Note: the PDK is modified. The flow below ran on IHP SG13G2 with a modified .lib file, in which the cells' delays, pin capacitances and power were randomly rescaled. The results are therefore not those of the original IHP SG13G2. The other PDK files (.lef, .gds, wire RC) are unchanged.

[src/rtl/shift_add_mult_ctrl_if.sv]
// Operand/result handshake bundle for the sequential 4x4 shift-add multiplier.
// Valid/ready: an operand pair is taken on a rising edge where start=1 and ready=1;
// start while ready=0 is dropped, and done is a one-cycle pulse marking a fresh product.
interface shift_add_mult_ctrl_if;
    logic       start;
    logic [3:0] a;
    logic [3:0] b;
    logic       ready;
    logic       done;
    logic [7:0] product;

    modport master (
        output start, a, b,
        input  ready, done, product
    );

    modport slave (
        input  start, a, b,
        output ready, done, product
    );
endinterface

[src/rtl/shift_add_mult_ctrl.sv]
// Sequential 4x4 unsigned multiplier: one shared 4-bit adder, four shift-add
// iterations per operand pair, product registered and pulsed out with done.
module four_bit_adder (
    input  logic [3:0] i_in1,
    input  logic [3:0] i_in2,
    output logic [4:0] o_sum
);
    assign o_sum = {1'b0, i_in1} + {1'b0, i_in2};
endmodule

module shift_add_mult_ctrl (
    input  logic                   clk,
    input  logic                   rst,
    shift_add_mult_ctrl_if.slave   s_bus,
    output logic [1:0]             o_dbg_state
);
    typedef enum logic [1:0] {
        S_IDLE = 2'd0,
        S_RUN  = 2'd1,
        S_DONE = 2'd2
    } state_t;

    state_t      r_state;
    logic [3:0]  r_m;
    logic [3:0]  r_q;
    logic [3:0]  r_acc;
    logic [1:0]  r_cnt;
    logic [7:0]  r_product;
    logic        r_done;
    logic [4:0]  w_sum;
    logic [4:0]  w_t;

    four_bit_adder u_adder (
        .i_in1 (r_acc),
        .i_in2 (r_m),
        .o_sum (w_sum)
    );

    // Partial product for this iteration; the carry stays in bit 4 so nothing overflows.
    assign w_t = r_q[0] ? w_sum : {1'b0, r_acc};

    always_ff @(posedge clk or posedge rst) begin
        if (rst) begin
            r_state   <= S_IDLE;
            r_m       <= 4'd0;
            r_q       <= 4'd0;
            r_acc     <= 4'd0;
            r_cnt     <= 2'd0;
            r_product <= 8'd0;
            r_done    <= 1'b0;
        end else begin
            case (r_state)
                S_IDLE: begin
                    r_done <= 1'b0;
                    if (s_bus.start) begin
                        r_m     <= s_bus.a;
                        r_q     <= s_bus.b;
                        r_acc   <= 4'd0;
                        r_cnt   <= 2'd0;
                        r_state <= S_RUN;
                    end
                end
                S_RUN: begin
                    r_acc <= w_t[4:1];
                    r_q   <= {w_t[0], r_q[3:1]};
                    r_cnt <= r_cnt + 2'd1;
                    if (r_cnt == 2'd3) begin
                        r_product <= {w_t[4:1], w_t[0], r_q[3:1]};
                        r_done    <= 1'b1;
                        r_state   <= S_DONE;
                    end
                end
                S_DONE: begin
                    r_done  <= 1'b0;
                    r_state <= S_IDLE;
                end
                default: begin
                    r_done  <= 1'b0;
                    r_state <= S_IDLE;
                end
            endcase
        end
    end

    assign s_bus.ready   = (r_state == S_IDLE);
    assign s_bus.done    = r_done;
    assign s_bus.product = r_product;
    assign o_dbg_state   = r_state;
endmodule

[src/flat_wrapper.sv]
// flat-port wrapper written by rule: the top's interface ports become plain ports
module shift_add_mult_ctrl_flat 
  (clk, rst, o_dbg_state, s_bus_start, s_bus_a, s_bus_b, s_bus_ready, s_bus_done, s_bus_product);
  shift_add_mult_ctrl_if s_bus_i ();
  input  logic clk;
  input  logic rst;
  output logic [1:0] o_dbg_state;
  input wire logic [$bits(s_bus_i.start)-1:0] s_bus_start;
  input wire logic [$bits(s_bus_i.a)-1:0] s_bus_a;
  input wire logic [$bits(s_bus_i.b)-1:0] s_bus_b;
  output wire logic [$bits(s_bus_i.ready)-1:0] s_bus_ready;
  output wire logic [$bits(s_bus_i.done)-1:0] s_bus_done;
  output wire logic [$bits(s_bus_i.product)-1:0] s_bus_product;
  assign s_bus_i.start = s_bus_start;
  assign s_bus_i.a = s_bus_a;
  assign s_bus_i.b = s_bus_b;
  assign s_bus_ready = s_bus_i.ready;
  assign s_bus_done = s_bus_i.done;
  assign s_bus_product = s_bus_i.product;
  shift_add_mult_ctrl u_core (.clk(clk), .rst(rst), .s_bus(s_bus_i), .o_dbg_state(o_dbg_state));
endmodule
[config.mk]
export PLATFORM = ihp-sg13g2
export DESIGN_NAME = shift_add_mult_ctrl_flat
export DESIGN_NICKNAME = d
export VERILOG_FILES = /design/src/rtl/shift_add_mult_ctrl_if.sv /design/src/rtl/shift_add_mult_ctrl.sv /design/src/flat_wrapper.sv
export SDC_FILE = /design/constraint.sdc
export NUM_CORES = 1
export LEC_CHECK = 0
export ABC_AREA = 1
export BUFFER_PORTS_ARGS = -buffer_cell sg13g2_buf_4
export CELL_PAD_IN_SITES_DETAIL_PLACEMENT = 2
export CELL_PAD_IN_SITES_GLOBAL_PLACEMENT = 2
export CORE_MARGIN = 20
export CORE_UTILIZATION = 39
export DETAILED_ROUTE_END_ITERATION = 7
export GPL_TIMING_DRIVEN = 0
export LIB_FILES = /design/modified/sg13g2_stdcell_typ_1p20V_25C.lib
export PLACE_DENSITY_LB_ADDON = 0.1
export SYNTH_ARGS = -nofsm -noshare
export SYNTH_HDL_FRONTEND = slang
export SYNTH_SLANG_ARGS = --single-unit
[constraint.sdc]
create_clock -name clk -period 2.2 [get_ports clk]
set_input_delay 0.11 -clock clk [delete_from_list [all_inputs] [get_ports clk]]
set_output_delay 0.11 -clock clk [all_outputs]
set_load 0.03 [all_outputs]
[ihp-sg13g2_excerpts/config.mk]
# Some lines of ihp-sg13g2/config.mk
# A value set with ?= is a default, which the design's own settings replace.
export DONT_USE_CELLS += \
sg13g2_lgcp_1 \
sg13g2_sighold \
sg13g2_slgcp_1 \
sg13g2_dfrbp_2
export MIN_ROUTING_LAYER    ?= Metal2
export MAX_ROUTING_LAYER    ?= Metal5
[ihp-sg13g2_excerpts/tech.lef]
# Some lines of ihp-sg13g2/lef/sg13g2_tech.lef
LAYER Metal1
  TYPE ROUTING ;
  DIRECTION HORIZONTAL ;
  PITCH 0.42 ;
  WIDTH 0.16 ;
END Metal1
LAYER Metal2
  TYPE ROUTING ;
  DIRECTION VERTICAL ;
  PITCH 0.48 ;
  WIDTH 0.20 ;
END Metal2
LAYER Metal3
  TYPE ROUTING ;
  DIRECTION HORIZONTAL ;
  PITCH 0.42 ;
  WIDTH 0.20 ;
END Metal3
LAYER Metal4
  TYPE ROUTING ;
  DIRECTION VERTICAL ;
  PITCH 0.48 ;
  WIDTH 0.20 ;
END Metal4
LAYER Metal5
  TYPE ROUTING ;
  DIRECTION HORIZONTAL ;
  PITCH 0.42 ;
  WIDTH 0.20 ;
END Metal5
# Some lines of ihp-sg13g2/lef/sg13g2_stdcell.lef
SITE CoreSite
  CLASS CORE ;
  SIZE 0.48 BY 3.78 ;
END CoreSite
[ihp-sg13g2_excerpts/setRC.tcl]
# Some lines of ihp-sg13g2/setRC.tcl
# Resistance in kohm and capacitance in pF, per um of wire. Final timing uses extracted values instead.
set_layer_rc -layer Metal2 -resistance 2.53519E-03 -capacitance 1.69121E-04
set_layer_rc -layer Metal3 -resistance 1.54329E-03 -capacitance 1.82832E-04
set_layer_rc -layer Metal4 -resistance 6.31424E-04 -capacitance 1.66454E-04
set_layer_rc -layer Metal5 -resistance 6.84051E-04 -capacitance 8.57431E-05
set_wire_rc -signal -resistance 2.07259E-03 -capacitance 1.73072E-04
set_wire_rc -clock -resistance 2.48603E-03 -capacitance 1.44812E-04
[ihp-sg13g2_excerpts/modified/cells.lib]
/* modified .lib (not the original values) */
/* Excerpt of the modified library that the flow read. It holds, for a selection of cell families,
   the type with the most instances after synthesis of the first run. It also covers part of the
   worst setup path after synthesis of the first run. Delay tables are given for some arcs of that
   path, cut to the rows and columns near its slews and loads. Of an arc's conditions, only those
   that set its delay on the path are kept. The other tables are samples, cut to their first index
   points. Everything else is left out. */
/* /design/modified/sg13g2_stdcell_typ_1p20V_25C.lib (modified) */
library (sg13g2_stdcell_typ_1p20V_25C) {
  delay_model : table_lookup;
  capacitive_load_unit (1,pf);
  leakage_power_unit : "1pW";
  time_unit : "1ns";
  voltage_unit : "1V";
  input_threshold_pct_fall : 50;
  input_threshold_pct_rise : 50;
  nom_voltage : 1.2;
  output_threshold_pct_fall : 50;
  output_threshold_pct_rise : 50;
  slew_lower_threshold_pct_fall : 20;
  slew_lower_threshold_pct_rise : 20;
  slew_upper_threshold_pct_fall : 80;
  slew_upper_threshold_pct_rise : 80;
  power_lut_template (POWER_7x7ds1) {
    variable_1 : input_transition_time;
    variable_2 : total_output_net_capacitance;
  }
  lu_table_template (TIMING_DELAY_7x7ds1) {
    variable_1 : input_net_transition;
    variable_2 : total_output_net_capacitance;
  }
  power_lut_template (passive_POWER_7x1ds1) {
    variable_1 : input_transition_time;
  }
  cell (sg13g2_a21oi_1) {
    area : 9.072;
    cell_leakage_power : 92.7264;
    pin (Y) {
      direction : "output";
      function : "!((A1*A2)+B1)";
      timing () {
        related_pin : "A1";
        timing_sense : negative_unate;
        timing_type : combinational;
        cell_rise (TIMING_DELAY_7x7ds1) {
          index_1 ("0.0186, 0.0966, 0.174");
          index_2 ("0.001, 0.0234");
          values ( \
            "0.0389355, 0.148323", \
            "0.0602977, 0.175264", \
            "0.0719914, 0.197915" \
          );
        }
      }
    }
    pin (A1) {
      direction : "input";
      capacitance : 0.00265225;
      rise_capacitance : 0.00262761;
      fall_capacitance : 0.00267689;
    }
    pin (A2) {
      direction : "input";
      capacitance : 0.00268355;
      rise_capacitance : 0.00272432;
      fall_capacitance : 0.00264278;
    }
    pin (B1) {
      direction : "input";
      capacitance : 0.0025329;
      rise_capacitance : 0.00259494;
      fall_capacitance : 0.00247086;
    }
  }
  cell (sg13g2_buf_1) {
    area : 7.2576;
    cell_leakage_power : 68.3965;
    pin (X) {
      direction : "output";
      function : "A";
      timing () {
        related_pin : "A";
        timing_sense : positive_unate;
        timing_type : combinational;
        cell_rise (TIMING_DELAY_7x7ds1) {
          index_1 ("0.0186, 0.0966");
          index_2 ("0.001, 0.0234");
          values ( \
            "0.053677, 0.12454", \
            "0.0896122, 0.161166" \
          );
        }
      }
    }
    pin (A) {
      direction : "input";
      capacitance : 0.00285187;
      rise_capacitance : 0.00288884;
      fall_capacitance : 0.0028149;
    }
  }
  cell (sg13g2_dfrbpq_1) {
    area : 48.9888;
    cell_leakage_power : 336.941;
    pin (Q) {
      direction : "output";
      function : "IQ";
      timing () {
        related_pin : "CLK";
        timing_sense : non_unate;
        timing_type : rising_edge;
        cell_fall (TIMING_DELAY_7x7ds1) {
          index_1 ("0.0186, 0.0966, 0.174");
          index_2 ("0.039, 0.0648, 0.108");
          values ( \
            "0.282728, 0.348996, 0.459885", \
            "0.326659, 0.392893, 0.503607", \
            "0.35591, 0.422123, 0.532833" \
          );
        }
      }
    }
    pin (CLK) {
      direction : "input";
      capacitance : 0.00351749;
      rise_capacitance : 0.00377107;
      fall_capacitance : 0.00322165;
      internal_power () {
        rise_power (passive_POWER_7x1ds1) {
          index_1 ("0.0186, 0.0966");
          values ( \
            "0.0086165, 0.00831519" \
          );
        }
      }
    }
    pin (D) {
      direction : "input";
      capacitance : 0.00180292;
      rise_capacitance : 0.0017901;
      fall_capacitance : 0.00181574;
    }
    pin (RESET_B) {
      direction : "input";
      capacitance : 0.00646006;
      rise_capacitance : 0.00647267;
      fall_capacitance : 0.00644954;
    }
    ff (IQ,IQN) {
      clear : "RESET_B'";
      clocked_on : "CLK";
      next_state : "D";
    }
  }
  cell (sg13g2_inv_1) {
    area : 5.4432;
    cell_leakage_power : 33.3917;
    pin (Y) {
      direction : "output";
      function : "!(A)";
      timing () {
        related_pin : "A";
        timing_sense : negative_unate;
        timing_type : combinational;
        cell_rise (TIMING_DELAY_7x7ds1) {
          index_1 ("0.0186, 0.0966, 0.174");
          index_2 ("0.001, 0.0234, 0.039");
          values ( \
            "0.0294075, 0.121403, 0.183236", \
            "0.0569618, 0.182152, 0.246449", \
            "0.0707268, 0.230273, 0.302069" \
          );
        }
      }
    }
    pin (A) {
      direction : "input";
      capacitance : 0.00335492;
      rise_capacitance : 0.00341546;
      fall_capacitance : 0.00329438;
    }
  }
  cell (sg13g2_mux2_1) {
    area : 18.144;
    cell_leakage_power : 160.12;
    pin (X) {
      direction : "output";
      function : "(!S*A0)+(S*A1)";
      timing () {
        related_pin : "S";
        timing_sense : negative_unate;
        timing_type : combinational;
        when : "(A0 * !A1)";
        cell_rise (TIMING_DELAY_7x7ds1) {
          index_1 ("0.0186, 0.0966, 0.174");
          index_2 ("0.001, 0.0234");
          values ( \
            "0.138674, 0.221765", \
            "0.178636, 0.261851", \
            "0.203488, 0.286672" \
          );
        }
      }
      internal_power () {
        related_pin : "S";
        rise_power (POWER_7x7ds1) {
          index_1 ("0.0186, 0.0966, 0.174");
          index_2 ("0.001, 0.0234, 0.039");
          values ( \
            "0.00508299, 0.00529613, 0.00531153", \
            "0.00503184, 0.00523417, 0.00526687", \
            "0.00501437, 0.00517705, 0.00521154" \
          );
        }
      }
    }
    pin (A0) {
      direction : "input";
      capacitance : 0.00316983;
      rise_capacitance : 0.00321823;
      fall_capacitance : 0.00312141;
    }
    pin (A1) {
      direction : "input";
      capacitance : 0.00328846;
      rise_capacitance : 0.00333667;
      fall_capacitance : 0.00324024;
    }
    pin (S) {
      direction : "input";
      capacitance : 0.00575735;
      rise_capacitance : 0.00581011;
      fall_capacitance : 0.00570459;
    }
  }
  cell (sg13g2_nand2_1) {
    area : 7.2576;
    cell_leakage_power : 73.9335;
    pin (Y) {
      direction : "output";
      function : "!(A*B)";
      internal_power () {
        related_pin : "B";
        rise_power (POWER_7x7ds1) {
          index_1 ("0.0186, 0.0966");
          index_2 ("0.001, 0.0234, 0.039");
          values ( \
            "0.00130434, 0.001403, 0.00138649", \
            "0.00120234, 0.00131197, 0.00131545" \
          );
        }
      }
    }
    pin (A) {
      direction : "input";
      capacitance : 0.00300137;
      rise_capacitance : 0.00304475;
      fall_capacitance : 0.00295799;
    }
    pin (B) {
      direction : "input";
      capacitance : 0.00309724;
      rise_capacitance : 0.00321987;
      fall_capacitance : 0.00297461;
    }
  }
  cell (sg13g2_nand2_2) {
    area : 10.8864;
    pin (Y) {
      direction : "output";
      function : "!(A*B)";
      timing () {
        related_pin : "A";
        timing_sense : negative_unate;
        timing_type : combinational;
        cell_fall (TIMING_DELAY_7x7ds1) {
          index_1 ("0.174, 0.3294");
          index_2 ("0.001, 0.0468");
          values ( \
            "0.058041, 0.197609", \
            "0.0732821, 0.25192" \
          );
        }
      }
    }
    pin (A) {
      direction : "input";
      capacitance : 0.00581528;
      rise_capacitance : 0.00591159;
      fall_capacitance : 0.00571899;
    }
    pin (B) {
      direction : "input";
      capacitance : 0.00594166;
      rise_capacitance : 0.0061904;
      fall_capacitance : 0.00569291;
    }
  }
  cell (sg13g2_nor2_1) {
    area : 7.2576;
    cell_leakage_power : 56.388;
    pin (Y) {
      direction : "output";
      function : "!(A+B)";
      timing () {
        related_pin : "B";
        timing_sense : negative_unate;
        timing_type : combinational;
        cell_rise (TIMING_DELAY_7x7ds1) {
          index_1 ("0.0186, 0.0966, 0.174, 0.3294");
          index_2 ("0.0234, 0.039");
          values ( \
            "0.15949, 0.245078", \
            "0.193029, 0.278712", \
            "0.224627, 0.311533", \
            "0.280123, 0.376014" \
          );
        }
      }
    }
    pin (A) {
      direction : "input";
      capacitance : 0.00386166;
      rise_capacitance : 0.00382547;
      fall_capacitance : 0.00389786;
    }
    pin (B) {
      direction : "input";
      capacitance : 0.00370721;
      rise_capacitance : 0.00380082;
      fall_capacitance : 0.00361358;
    }
  }
  cell (sg13g2_o21ai_1) {
    area : 9.072;
    cell_leakage_power : 106.378;
    pin (Y) {
      direction : "output";
      function : "!((A1+A2)*B1)";
      timing () {
        related_pin : "A1";
        timing_sense : negative_unate;
        timing_type : combinational;
        cell_rise (TIMING_DELAY_7x7ds1) {
          index_1 ("0.0186, 0.0966");
          index_2 ("0.001, 0.0234");
          values ( \
            "0.0681783, 0.2281", \
            "0.0972553, 0.261153" \
          );
        }
      }
    }
    pin (A1) {
      direction : "input";
      capacitance : 0.003911;
      rise_capacitance : 0.00401845;
      fall_capacitance : 0.00380355;
    }
    pin (A2) {
      direction : "input";
      capacitance : 0.0038751;
      rise_capacitance : 0.00409195;
      fall_capacitance : 0.00365825;
    }
    pin (B1) {
      direction : "input";
      capacitance : 0.00372317;
      rise_capacitance : 0.00382756;
      fall_capacitance : 0.00361878;
    }
  }
  cell (sg13g2_xnor2_1) {
    area : 14.5152;
    cell_leakage_power : 103.227;
    pin (Y) {
      direction : "output";
      function : "!(A^B)";
      timing () {
        related_pin : "A";
        timing_sense : non_unate;
        timing_type : combinational;
        cell_rise (TIMING_DELAY_7x7ds1) {
          index_1 ("0.0186, 0.0966");
          index_2 ("0.001, 0.0234, 0.039");
          values ( \
            "0.0462367, 0.158453, 0.234895", \
            "0.0696471, 0.185796, 0.262547" \
          );
        }
      }
    }
    pin (A) {
      direction : "input";
      capacitance : 0.00466609;
      rise_capacitance : 0.00469363;
      fall_capacitance : 0.00463854;
    }
    pin (B) {
      direction : "input";
      capacitance : 0.0042233;
      rise_capacitance : 0.00424098;
      fall_capacitance : 0.00420562;
    }
  }
}
The following results are with the modified .lib, not the original.
## Cells and area after synthesis of the first run, for the excerpt's cell types

Cells by type:

| library cell | count | total area (µm²) |
|---|---|---|
| dfrbpq_1 | 25 | 1224.7 |
| nand2_1 | 22 | 159.7 |
| inv_1 | 14 | 76.2 |
| a21oi_1 | 10 | 90.7 |
| nor2_1 | 9 | 65.3 |
| mux2_1 | 7 | 127.0 |
| xnor2_1 | 4 | 58.1 |
| o21ai_1 | 4 | 36.3 |
| nand2_2 | 3 | 32.7 |
| buf_1 | 2 | 14.5 |
| other types (10) | 20 | 248.4 |
| total | 120 | 2133.6 |

## Slew, load and delay along the worst setup path after synthesis of the first run

OpenSTA, ideal clock, no wires.

| start of the path | value |
|---|---|
| kind | register -> register |
| launch clock arrival | 0.0000 ns |

Arcs:

| library cell | timing arc | edge in and out | slew at the input (ns) | fanout | output load (pF) | arc delay (ns) | arrival at the output (ns) |
|---|---|---|---|---|---|---|---|
| dfrbpq_1 | CLK -> Q | rise -> fall | 0.0000 | 4 | 0.0443 | 0.2860 | 0.2860 |
| nor2_1 | B -> Y | fall -> rise | 0.1635 | 2 | 0.0359 | 0.2899 | 0.5759 |
| nand2_2 | A -> Y | rise -> fall | 0.2985 | 5 | 0.0261 | 0.1639 | 0.7398 |
| mux2_1 | S -> X | fall -> rise | 0.1283 | 1 | 0.0018 | 0.1918 | 0.9316 |

| at the end point | value |
|---|---|
| arrival time | 0.9316 ns |
| data required time | 2.0601 ns |
| slack | 1.1286 ns |

The following results are with the modified .lib, not the original.
==> results by group, run 1 <==
Floorplan
  – # Taps: 0
  – Die width: 114 um
  – Core area: 5000 um^2
  – Die H: 114 um
  – Initial Utilization: 42.7%
  – Die area: 13000 um^2
  – # IOs: 23
  – # rows: 18

Power and ir drop
  – Net switching power figure: 0.671 mW
  – Sequential share of power: 49.8%
  – Pwr dens: 634 nW/um^2
  – P_leak: 147 nW
  – Sw Ratio: 40.7%
  – Worst IR drop on VDD: 0.00559 V
  – Int Power: 0.977 mW
  – Power consumption: 1.65 mW
  – Clock power frac: 10.3%
  – Comb power frac: 39.8%

Yosys
  – Syn nets: 131
  – Yosys reg bits: 25
  – Post-synth top area share: 57.4%
  – Post-Syn Area: 2130 um^2
  – Synth unique cells: 20
  – Top cells by area, synth: dfrbpq_1 (57%), nand2_1 (7.5%), mux2_1 (6.0%), a21oi_1 (4.3%), inv_1 (3.6%)
  – Seq/Total Area, Yosys: 57.4%
  – Synth Instances: 120
  – Post-synth top area cell: dfrbpq_1
  – Syn. warnings: 1
  – Mean post-synth cell area: 17.8 um^2

Timing
  – RSZ-0062 raised after global routing: false
  – Final Cycle Share: 61.9%
  – Skew final: 0.00255 ns
  – Final setup vio count: 0
  – Fin. Hold Viols: 0
  – Fin. max-slew vios: 0
  – Worst slew margin: 87.4%
  – Worst slew pin tran: 0.316 ns
  – Minimum clock period after layout: 1.36 ns
  – Max-fanout violation count: 0
  – FMAX: 0.735 GHz
  – Setup TNS: 0 ns

Drt
  – DRC marker count from the first detailed-route iteration: 22
  – Avg WL per Cell: 26.9 um
  – DRC viols: 0
  – Final wirelength: 4250 um
  – Drt first pass iters: 4
  – Vias after detailed routing: 890
  – Vias per cell: 5.63
  – ANT nets after route: 0

Placement
  – RD Place Congestion: 0.530
  – DPL Wire Length: 3270 um
  – IO buf count: 22

Critical path
  – Crit end category: flop
  – CP Class: reg2reg
  – Crit path top cell by count: nor2_2
  – Crit path from: u_core.o_dbg_state[0]
  – Critical path's largest stage delay: 0.29 ns
  – Critical Path RT: 2.29 ns
  – Crit Path Max Fanout: 8
  – WP data arrival: 1.45 ns
  – Crit-path leading delay family: buffers and inverters
  – Cell Chain, Critical Path: inv_2 -> nor2_2 -> inv_4 -> nor2_2 -> buf_8 -> buf_1 -> nor2_1 -> a21oi_2
  – RR Startpoint: u_core.o_dbg_state[0]
  – Critical Path Slowest Stage Cell: dfrbpq_1
  – CP Buf/Inv Count: 4
  – Setup crit start kind: flop

Run status
  – Status: finished, final reports clean

Finish
  – Syn-to-layout area delta: 21.9%
  – Diodes inserted: 0
  – Nets@finish: 168
  – Fraction of layout cells with a size suffix above 1: 25.3%

Global routing
  – Vias in the first global route: 1040
  – Total GRT Usage: 5.06%
  – First-pass GRT wire length: 6960 um
  – GRT overflow: 0
  – Largest net degree at the start of global routing: 9
  – Initial antenna violation count: 0

Clock network
  – Clock Path Buffers: 2
  – CTS sink count: 25
  – CTS tree: done
  – Setup Buffers After CTS: 0
  – CTS Hold Bufs: 0
  – H-tree levels: 2
  – CTS clk-pin slew, worst paths: 0.06 ns
  – Clk Latency, worst-skew pair: 0.22 ns
  – CTS Root Cell: buf_4
  – Cts repair resizes: 0
  – Total clock buffers created by CTS: 5

Run
  – Max Cap Violations: 0

Min path
  – Origin of the worst min-delay path: s_bus_b[2]
  – Hold WC Path Type: in2reg
-- power by group through the flow --
stage | Combinational (mW) | Clock (mW) | Sequential (mW)
2_1_floorplan | 0.380 | 0 | 0.877
3_3_place_gp | 0.624 | 0 | 0.824
3_5_place_dp | 0.657 | 0 | 0.832
4_1_cts | 0.670 | 0.179 | 0.824
5_1_grt | 0.734 | 0.194 | 0.844
6_report | 0.657 | 0.170 | 0.822
-- state kept, by name (all words and copies together) (netlist names) --
signal,flops
u_core.o_dbg_state,2
u_core.r_acc,4
u_core.r_cnt,2
u_core.r_m,4
u_core.r_q,4
u_core.s_bus.done,1
u_core.s_bus.product,8
-- cell type report --
type / instances / area [um^2]
Buffer: 3 / 38.1
Clock buffer: 5 / 72.6
Clock inverter: 3 / 16.3
Fill cell: 318 / 2400
Inverter: 16 / 94.3
Multi-Input combinational cell: 76 / 777
Sequential cell: 25 / 1220
Timing Repair Buffer: 30 / 377
-- final timing paths --
check                                          end  slack, ns  depth (start not counted)
max in group asynchronous          u_core.r_cnt[0]       1.54                          4
setup / recovery           u_core.s_bus.product[0]       0.84                          8
min in group asynchronous  u_core.s_bus.product[3]       0.49                          4
hold / removal                       u_core.r_q[2]       0.08                          3
hold reg to reg                      u_core.r_q[0]       0.33                          2
setup reg to reg           u_core.s_bus.product[0]       0.84                          8
-- worst reg2reg max path: cells and delay by family, from the launching register on --
family                 cells  stage delay, ns
buffers and inverters      4            0.54
flip-flops                 1            0.29
AO/OA/AOI/OAI              1            0.05
AND/OR/NAND/NOR            3            0.34
-- stage by stage --
| stage | cell area [um^2] | setup WS [ns] | util (%) | cells | hold WS (ns) |
|---|---|---|---|---|---|
| 6_report | 2600 | 0.839 | 52.0 | 158 | 0.0831 |
| 2_1_floorplan | 2130 | 1.03 | - | 120 | 0.240 |
| 4_1_cts | 2600 | 0.815 | 52.0 | 158 | 0.0752 |
| 3_3_place_gp | 2450 | 0.676 | 49.1 | 142 | 0.302 |
| 3_5_place_dp | 2510 | 0.833 | 50.3 | 150 | 0.316 |
| 5_1_grt | 2600 | 0.730 | 52.0 | 158 | 0.0750 |
-- per-layer routing --
metal / routed length [um] / vias to the layer above / global-route usage [%]
Metal5: 0 / - / 0
Metal4: 11 / 0 / 0
Metal3: 1880 / 4 / 7.89
Metal2: 2360 / 410 / 13.0
Metal1: - / 476 / -
-- Yosys cell counts --
library cell / count
o21ai_1: 4
mux2_1: 7
inv_2: 1
a21oi_1: 10
dfrbpq_1: 25
xnor2_1: 4
nor2_2: 2
buf_8: 1
nor3_1: 1
xor2_1: 2
inv_4: 1
nor2_1: 9
a21oi_2: 5
nand2_2: 3
nand2b_1: 2
buf_1: 2
inv_1: 14
a22oi_1: 4
nand2_1: 22
a21o_1: 1
-- logic make-up (layout without fill, tap and decap cells) --
family,after synthesis,count (layout),share of synthesized area (%)
simple gates,39,39,14.4
flops,25,25,57.4
compound gates,24,24,12.0
buf+inv,19,57,6.21
mux,7,7,5.95
xor+xnor,6,6,4.08
-- cells in the final DEF, fill, tap and decap left out, types with 2 or more instances in the layout --
cell type  netlist  layout
buf_4            0      27
dfrbpq_1        25      25
nand2_1         22      22
inv_1           14      17
a21oi_1         10      10
buf_1            2      10
nor2_1           9       9
mux2_1           7       7
a21oi_2          5       5
o21ai_1          4       4
xnor2_1          4       4
a22oi_1          4       4
nand2_2          3       3
xor2_1           2       2
nand2b_1         2       2
nor2_2           2       2
Power figures use the tool's default switching activity.
==> run 2, diff against run 1 <==
Settings changed: CORE_UTILIZATION 39 to 36.
Clock period 2.2 ns to 1.3 ns, I/O delays scaled along.
The following results are with the modified .lib, not the original.
==> results by group, run 2 (synthesis results as in run 1) <==
Critical path
  – WP data arrival: 1.24 ns (-0.21 ns)
  – Critical path's largest stage delay: 0.28 ns (about the same)
  – Crit Path Max Fanout: 8 (unchanged)
  – Crit-path leading delay family: buffers and inverters
  – CP Class: reg2reg
  – Crit path top cell by count: nor2_2
  – Crit end category: flop
  – Critical Path RT: 1.39 ns (-0.90 ns)
  – CP Buf/Inv Count: 4 (unchanged)
  – Critical Path Slowest Stage Cell: dfrbpq_1
  – Cell Chain, Critical Path: inv_2 -> nor2_2 -> inv_4 -> nor2_2 -> buf_8 -> buf_2 -> nand2_2 -> nand2_1
  – Setup crit start kind: flop

Placement
  – Placed Instance Area: 2500 um^2 (-0.29%)
  – RD Place Congestion: 0.493 (-6.9%)
  – Placed cell count: 149 (-0.67%)
  – DPL Wire Length: 3390 um (+3.5%)
  – IO buf count: 22 (unchanged)

Timing
  – Setup TNS: 0 ns (unchanged)
  – Worst slew margin: 87.7% (+0.32 points)
  – Worst slew pin tran: 0.308 ns (-0.00807 ns)
  – Fin. max-slew vios: 0 (unchanged)
  – FMAX: 0.867 GHz (+18%)
  – RSZ-0062 raised after global routing: false
  – Fin. Hold Viols: 0 (unchanged)
  – Skew final: 0.00246 ns (-0.0000903 ns)
  – Final setup vio count: 0 (unchanged)
  – Minimum clock period after layout: 1.15 ns (-0.208 ns)
  – Max-fanout violation count: 0 (unchanged)
  – Final Cycle Share: 88.7% (+27 points)

Clock network
  – CTS Root Cell: buf_4
  – Clk Latency, worst-skew pair: 0.22 ns (about the same)
  – CTS clk-pin slew, worst paths: 0.06 ns (about the same)
  – CTS Hold Bufs: 0 (unchanged)
  – CTS tree: done
  – CTS sink count: 25 (unchanged)
  – Total clock buffers created by CTS: 5 (unchanged)
  – Clock Path Buffers: 2 (unchanged)
  – H-tree levels: 2 (unchanged)

Drt
  – Final wirelength: 4360 um (+2.7%)
  – Drt first pass iters: 3 (-1)
  – DR WL Metal4: 9 um (-18%)
  – DRC marker count from the first detailed-route iteration: 29 (+32%)
  – Routed length on Metal2: 2430 um (+3.1%)
  – Vias after detailed routing: 888 (-0.22%)
  – Vias per cell: 5.62 (-0.22%)
  – ANT nets after route: 0 (unchanged)
  – Metal3 WL: 1920 um (+2.3%)
  – DRC viols: 0 (unchanged)
  – Avg WL per Cell: 27.6 um (+2.7%)

Power and ir drop
  – Pwr dens: 1070 nW/um^2 (+69%)
  – Worst IR drop on VDD: 0.0136 V (+140%)
  – Power consumption: 2.79 mW (+69%)
  – P_leak: 179 nW (+22%)

Global routing
  – Total GRT Usage: 4.79% (-0.27 points)
  – Initial antenna violation count: 0 (unchanged)
  – First-pass GRT wire length: 7150 um (+2.7%)
  – GRT overflow: 0 (unchanged)
  – Vias in the first global route: 1033 (-0.67%)
  – Largest net degree at the start of global routing: 9 (unchanged)

Finish
  – Post-Route Utilization: 47.2% (-4.8 points)
  – Fraction of layout cells with a size suffix above 1: 26.6% (+1.3 points)
  – Non-Filler Instances: 158 (unchanged)
  – Max reg flops: 8 (unchanged)
  – Diodes inserted: 0 (unchanged)
  – Finished layout cell area: 2600 um^2 (+0.14%)
  – Commonest non-fill, non-tap cell in the layout: buf_4
  – Commonest non-fill, non-tap cells in the layout: buf_4 (27), dfrbpq_1 (25), nand2_1 (22)
  – Nets@finish: 168 (unchanged)
  – Syn-to-layout area delta: 22.0%

Floorplan
  – # Taps: 0 (unchanged)
  – # IOs: 23 (unchanged)
  – Core area: 5520 um^2 (+10%)
  – Initial Utilization: 38.7% (-4.0 points)
  – Die H: 117 um (+2.6%)
  – Die width: 117 um (+2.6%)
  – Die area: 13700 um^2 (+5.4%)
  – # rows: 19 (+1)

Run
  – Max Cap Violations: 0 (unchanged)

Run status
  – Status: finished, final reports clean

Min path
  – Hold WC Path Type: in2reg
run 2: cell types whose count changed in the layout (fill, tap and decap cells not counted):
cell	delta
buf_1	-2
buf_2	+2
run 2: stage by stage:
stage | hold slack (ns) | setup slack (ns)
6_report | 0.0331 | 0.147
5_1_grt | 0.0251 | 0.0439
4_1_cts | 0.0281 | 0.124
3_5_place_dp | 0.274 | -0.0642
3_3_place_gp | 0.265 | -0.166
2_1_floorplan | 0.195 | 0.173
run 2: per-layer routing:
layer | vias up | share of wire (%) | track usage (%)
Metal1 | 483 | - | -
Metal5 | - | 0 | 0
Metal3 | 2 | 44 | 7.58
Metal4 | 0 | 0.21 | 0
Metal2 | 403 | 56 | 12.2
run 2: path summary, 6_finish.rpt:
kind	start	to	slack, ns	depth (start not counted)
worst min register to register	u_core.r_cnt[1]	u_core.r_cnt[1]	0.33	2
worst max register to register	u_core.o_dbg_state[0]	u_core.s_bus.product[6]	0.15	8
worst min-delay path	s_bus_b[0]	u_core.r_q[0]	0.03	3
max in group asynchronous	rst	u_core.r_m[3]	0.61	4
min in group asynchronous	rst	u_core.s_bus.product[6]	0.30	3
worst max-delay path	u_core.o_dbg_state[0]	u_core.s_bus.product[6]	0.15	8
run 2: final cells by class:
| class | instances | area (um^2) |
|---|---|---|
| Inverter | 16 | 94.3 |
| Fill cell | 354 | 2910 |
| Buffer | 3 | 38.1 |
| Timing Repair Buffer | 30 | 381 |
| Sequential cell | 25 | 1220 |
| Clock inverter | 3 | 16.3 |
| Clock buffer | 5 | 72.6 |
| Multi-Input combinational cell | 76 | 777 |
run 2: repair_timing:
item                                   in CTS  in global routing
setup buffers                               1                  0
setup endpoints to repair                   6                  0
gates resized for setup                     1                  0
endpoints found under the hold margin       0                  0
run 2: tightest hold or removal path, delay by kind of cell:
| kind | cells | cell delay (ns) |
|---|---|---|
| buffers and inverters | 1 | 0.06 |
| AO/OA/AOI/OAI | 2 | 0.10 |
run 2: power breakdown:
part           internal (mW)  switching, mW
combinational          0.375          0.733
sequential              1.20          0.191
clock                 0.0801          0.205
==> run 3, diff against run 2 <==
Settings changed: CORE_UTILIZATION 36 to 33, MAX_ROUTING_LAYER from default to Metal4.
Clock period 1.3 ns to 1.05 ns, I/O delays scaled along.
The following results are with the modified .lib, not the original.
==> results by group, run 3 (synthesis results as in run 1) <==
Clock network
  – CTS clk-pin slew, worst paths: 0.06 ns (about the same)
  – CTS Hold Bufs: 0 (unchanged)
  – CTS tree: done
  – Clk Latency, worst-skew pair: 0.23 ns (about the same)
  – CTS sink count: 25 (unchanged)
  – Total clock buffers created by CTS: 5 (unchanged)
  – Clock Path Buffers: 2 (unchanged)
  – CTS Root Cell: buf_4
  – H-tree levels: 2 (unchanged)

Placement
  – Placed Instance Area: 2510 um^2 (+0.14%)
  – IO buf count: 22 (unchanged)
  – DPL Wire Length: 3360 um (-0.98%)
  – Placed cell count: 149 (unchanged)
  – RD Place Congestion: 0.617 (+25%)
  – Pre-CTS setup slack: -0.282 ns (-0.218 ns)

Critical path
  – WP data arrival: 1.08 ns (-0.16 ns)
  – CP Class: reg2reg
  – FF-to-FF path depth: 6 (-2)
  – Critical Path RT: 1.14 ns (-0.25 ns)
  – Worst reg-to-reg setup slack: 0.05 ns (-0.09 ns)
  – Setup crit start kind: flop
  – RR Startpoint: u_core.o_dbg_state[0]
  – Crit Path Max Fanout: 4 (-4)
  – R2R Path End: u_core.s_bus.product[3]
  – Crit path from: u_core.o_dbg_state[0]
  – Crit end category: flop

Global routing
  – Largest net degree at the start of global routing: 9 (unchanged)
  – Initial antenna violation count: 0 (unchanged)
  – Total GRT Usage: 6.14% (+1.4 points)
  – First-pass GRT wire length: 6940 um (-2.9%)
  – Vias in the first global route: 1084 (+4.9%)
  – GRT overflow: 0 (unchanged)

Floorplan
  – Initial Utilization: 35.2% (-3.5 points)
  – # Taps: 0 (unchanged)
  – Die area: 14500 um^2 (+5.9%)
  – # IOs: 23 (unchanged)
  – Die H: 120 um (+2.9%)
  – # rows: 20 (+1)
  – Die width: 120 um (+2.9%)
  – Core area: 6060 um^2 (+9.9%)

Finish
  – Commonest non-fill, non-tap cell in the layout: buf_4
  – Commonest non-fill, non-tap cells in the layout: buf_4 (29), nand2_1 (21), dfrbpq_1 (20)
  – Nets@finish: 171 (+1.8%)
  – Syn-to-layout area delta: 26.3%
  – Non-Filler Instances: 161 (+1.9%)
  – Post-Route Utilization: 44.5% (-2.7 points)
  – Finished layout cell area: 2690 um^2 (+3.5%)
  – Diodes inserted: 0 (unchanged)
  – Fraction of layout cells with a size suffix above 1: 33.5% (+7.0 points)
  – Max reg flops: 8 (unchanged)

Drt
  – Routed length on Metal2: 2360 um (-2.8%)
  – Final wirelength: 4310 um (-1.2%)
  – Drt first pass iters: 3 (unchanged)
  – Vias after detailed routing: 908 (+2.3%)
  – Vias per cell: 5.64 (+0.35%)
  – DR WL Metal4: 0 um (-100%)
  – ANT nets after route: 0 (unchanged)
  – DRC viols: 0 (unchanged)
  – Avg WL per Cell: 26.8 um (-3.0%)
  – DRC marker count from the first detailed-route iteration: 10 (-66%)
  – Metal3 WL: 1950 um (+1.4%)

Timing
  – RSZ-0062 raised after global routing: true
  – Minimum clock period after layout: 0.995 ns (-0.158 ns)
  – FMAX: 1.00 GHz (+16%)
  – Worst slew pin tran: 0.311 ns (+0.00251 ns)
  – Max-fanout violation count: 0 (unchanged)
  – Hold WS: 0.0170 ns (-0.0161 ns)
  – Fin. Hold Viols: 0 (unchanged)
  – Fin. max-slew vios: 0 (unchanged)
  – Worst slew margin: 87.6% (-0.10 points)
  – Final Cycle Share: 94.8% (+6.1 points)
  – Setup ws final: 0.0545 ns (-0.0924 ns)
  – Skew final: 0.00702 ns (+0.00456 ns)
  – Setup TNS: 0 ns (unchanged)
  – Final setup vio count: 0 (unchanged)

Power and ir drop
  – Sequential share of power: 48.9% (-1.1 points)
  – P_leak: 206 nW (+15%)
  – Net switching power figure: 1.43 mW (+26%)
  – Clock power frac: 10.1% (about the same)
  – Comb power frac: 41.0% (+1.2 points)
  – Pwr dens: 1320 nW/um^2 (+23%)
  – Int Power: 2.12 mW (+28%)
  – Power consumption: 3.54 mW (+27%)
  – Worst IR drop on VDD: 0.0266 V (+96%)
  – Sw Ratio: 40.3% (-0.23 points)

Run
  – Max Cap Violations: 0 (unchanged)

Min path
  – Origin of the worst min-delay path: s_bus_b[0]
  – Hold path endpoint: u_core.r_q[0]
  – Worst Hold Path Cells: 3 (unchanged)
  – Hold WC Path Type: in2reg

Run status
  – Status: finished, final reports clean
## run 3: what timing repair did
| item | CTS | global route |
|---|---|---|
| resized for setup | 6 | 11 |
| setup endpoints to repair | 17 | 12 |
| setup buffers | 3 | 1 |
| pin swaps | 1 | 3 |
## run 3: power groups by stage
stage | logic [mW] | clock network [mW] | registers [mW]
floorplan | 0.796 | 0 | 1.84
global placement | 1.32 | 0 | 1.73
detailed placement | 1.38 | 0 | 1.75
CTS | 1.44 | 0.373 | 1.72
global route | 1.64 | 0.409 | 1.77
finish | 1.45 | 0.359 | 1.73
## run 3: layout make-up
cell class,instances,area (um^2)
fillers,404,3370
flip-flops and latches,25,1230
multi-input cells,76,789
repair buffers,33,446
inverters,16,96.2
clock buffers,5,72.6
plain buffers,3,39.9
clock inverters,3,16.3
## run 3: routing by layer
metal | vias up | part of all wire (%) | GRT usage, %
Metal2 | 421 | 55 | 10.9
Metal4 | 0 | 0 | 0
Metal5 | - | 0 | -
Metal1 | 487 | - | -
Metal3 | 0 | 45 | 7.21
## run 3: worst max-delay path by stage
stage                               to  slack [ns]  cells past startpoint
6_report       u_core.s_bus.product[3]        0.05                      6
5_1_grt                u_core.r_acc[2]      -0.003                      7
4_1_cts                u_core.r_acc[2]      0.0007                      7
3_5_place_dp   u_core.s_bus.product[2]       -0.28                      8
3_3_place_gp   u_core.s_bus.product[4]        0.01                      5
2_1_floorplan            u_core.r_m[2]       -0.02                      3
## run 3: critical path: stages, from the launching register on
cell	delay, ns
dfrbpq_2	0.25
inv_2	0.05
nor2_2	0.09
inv_4	0.06
nor2_2	0.11
buf_8	0.12
mux2_1	0.19
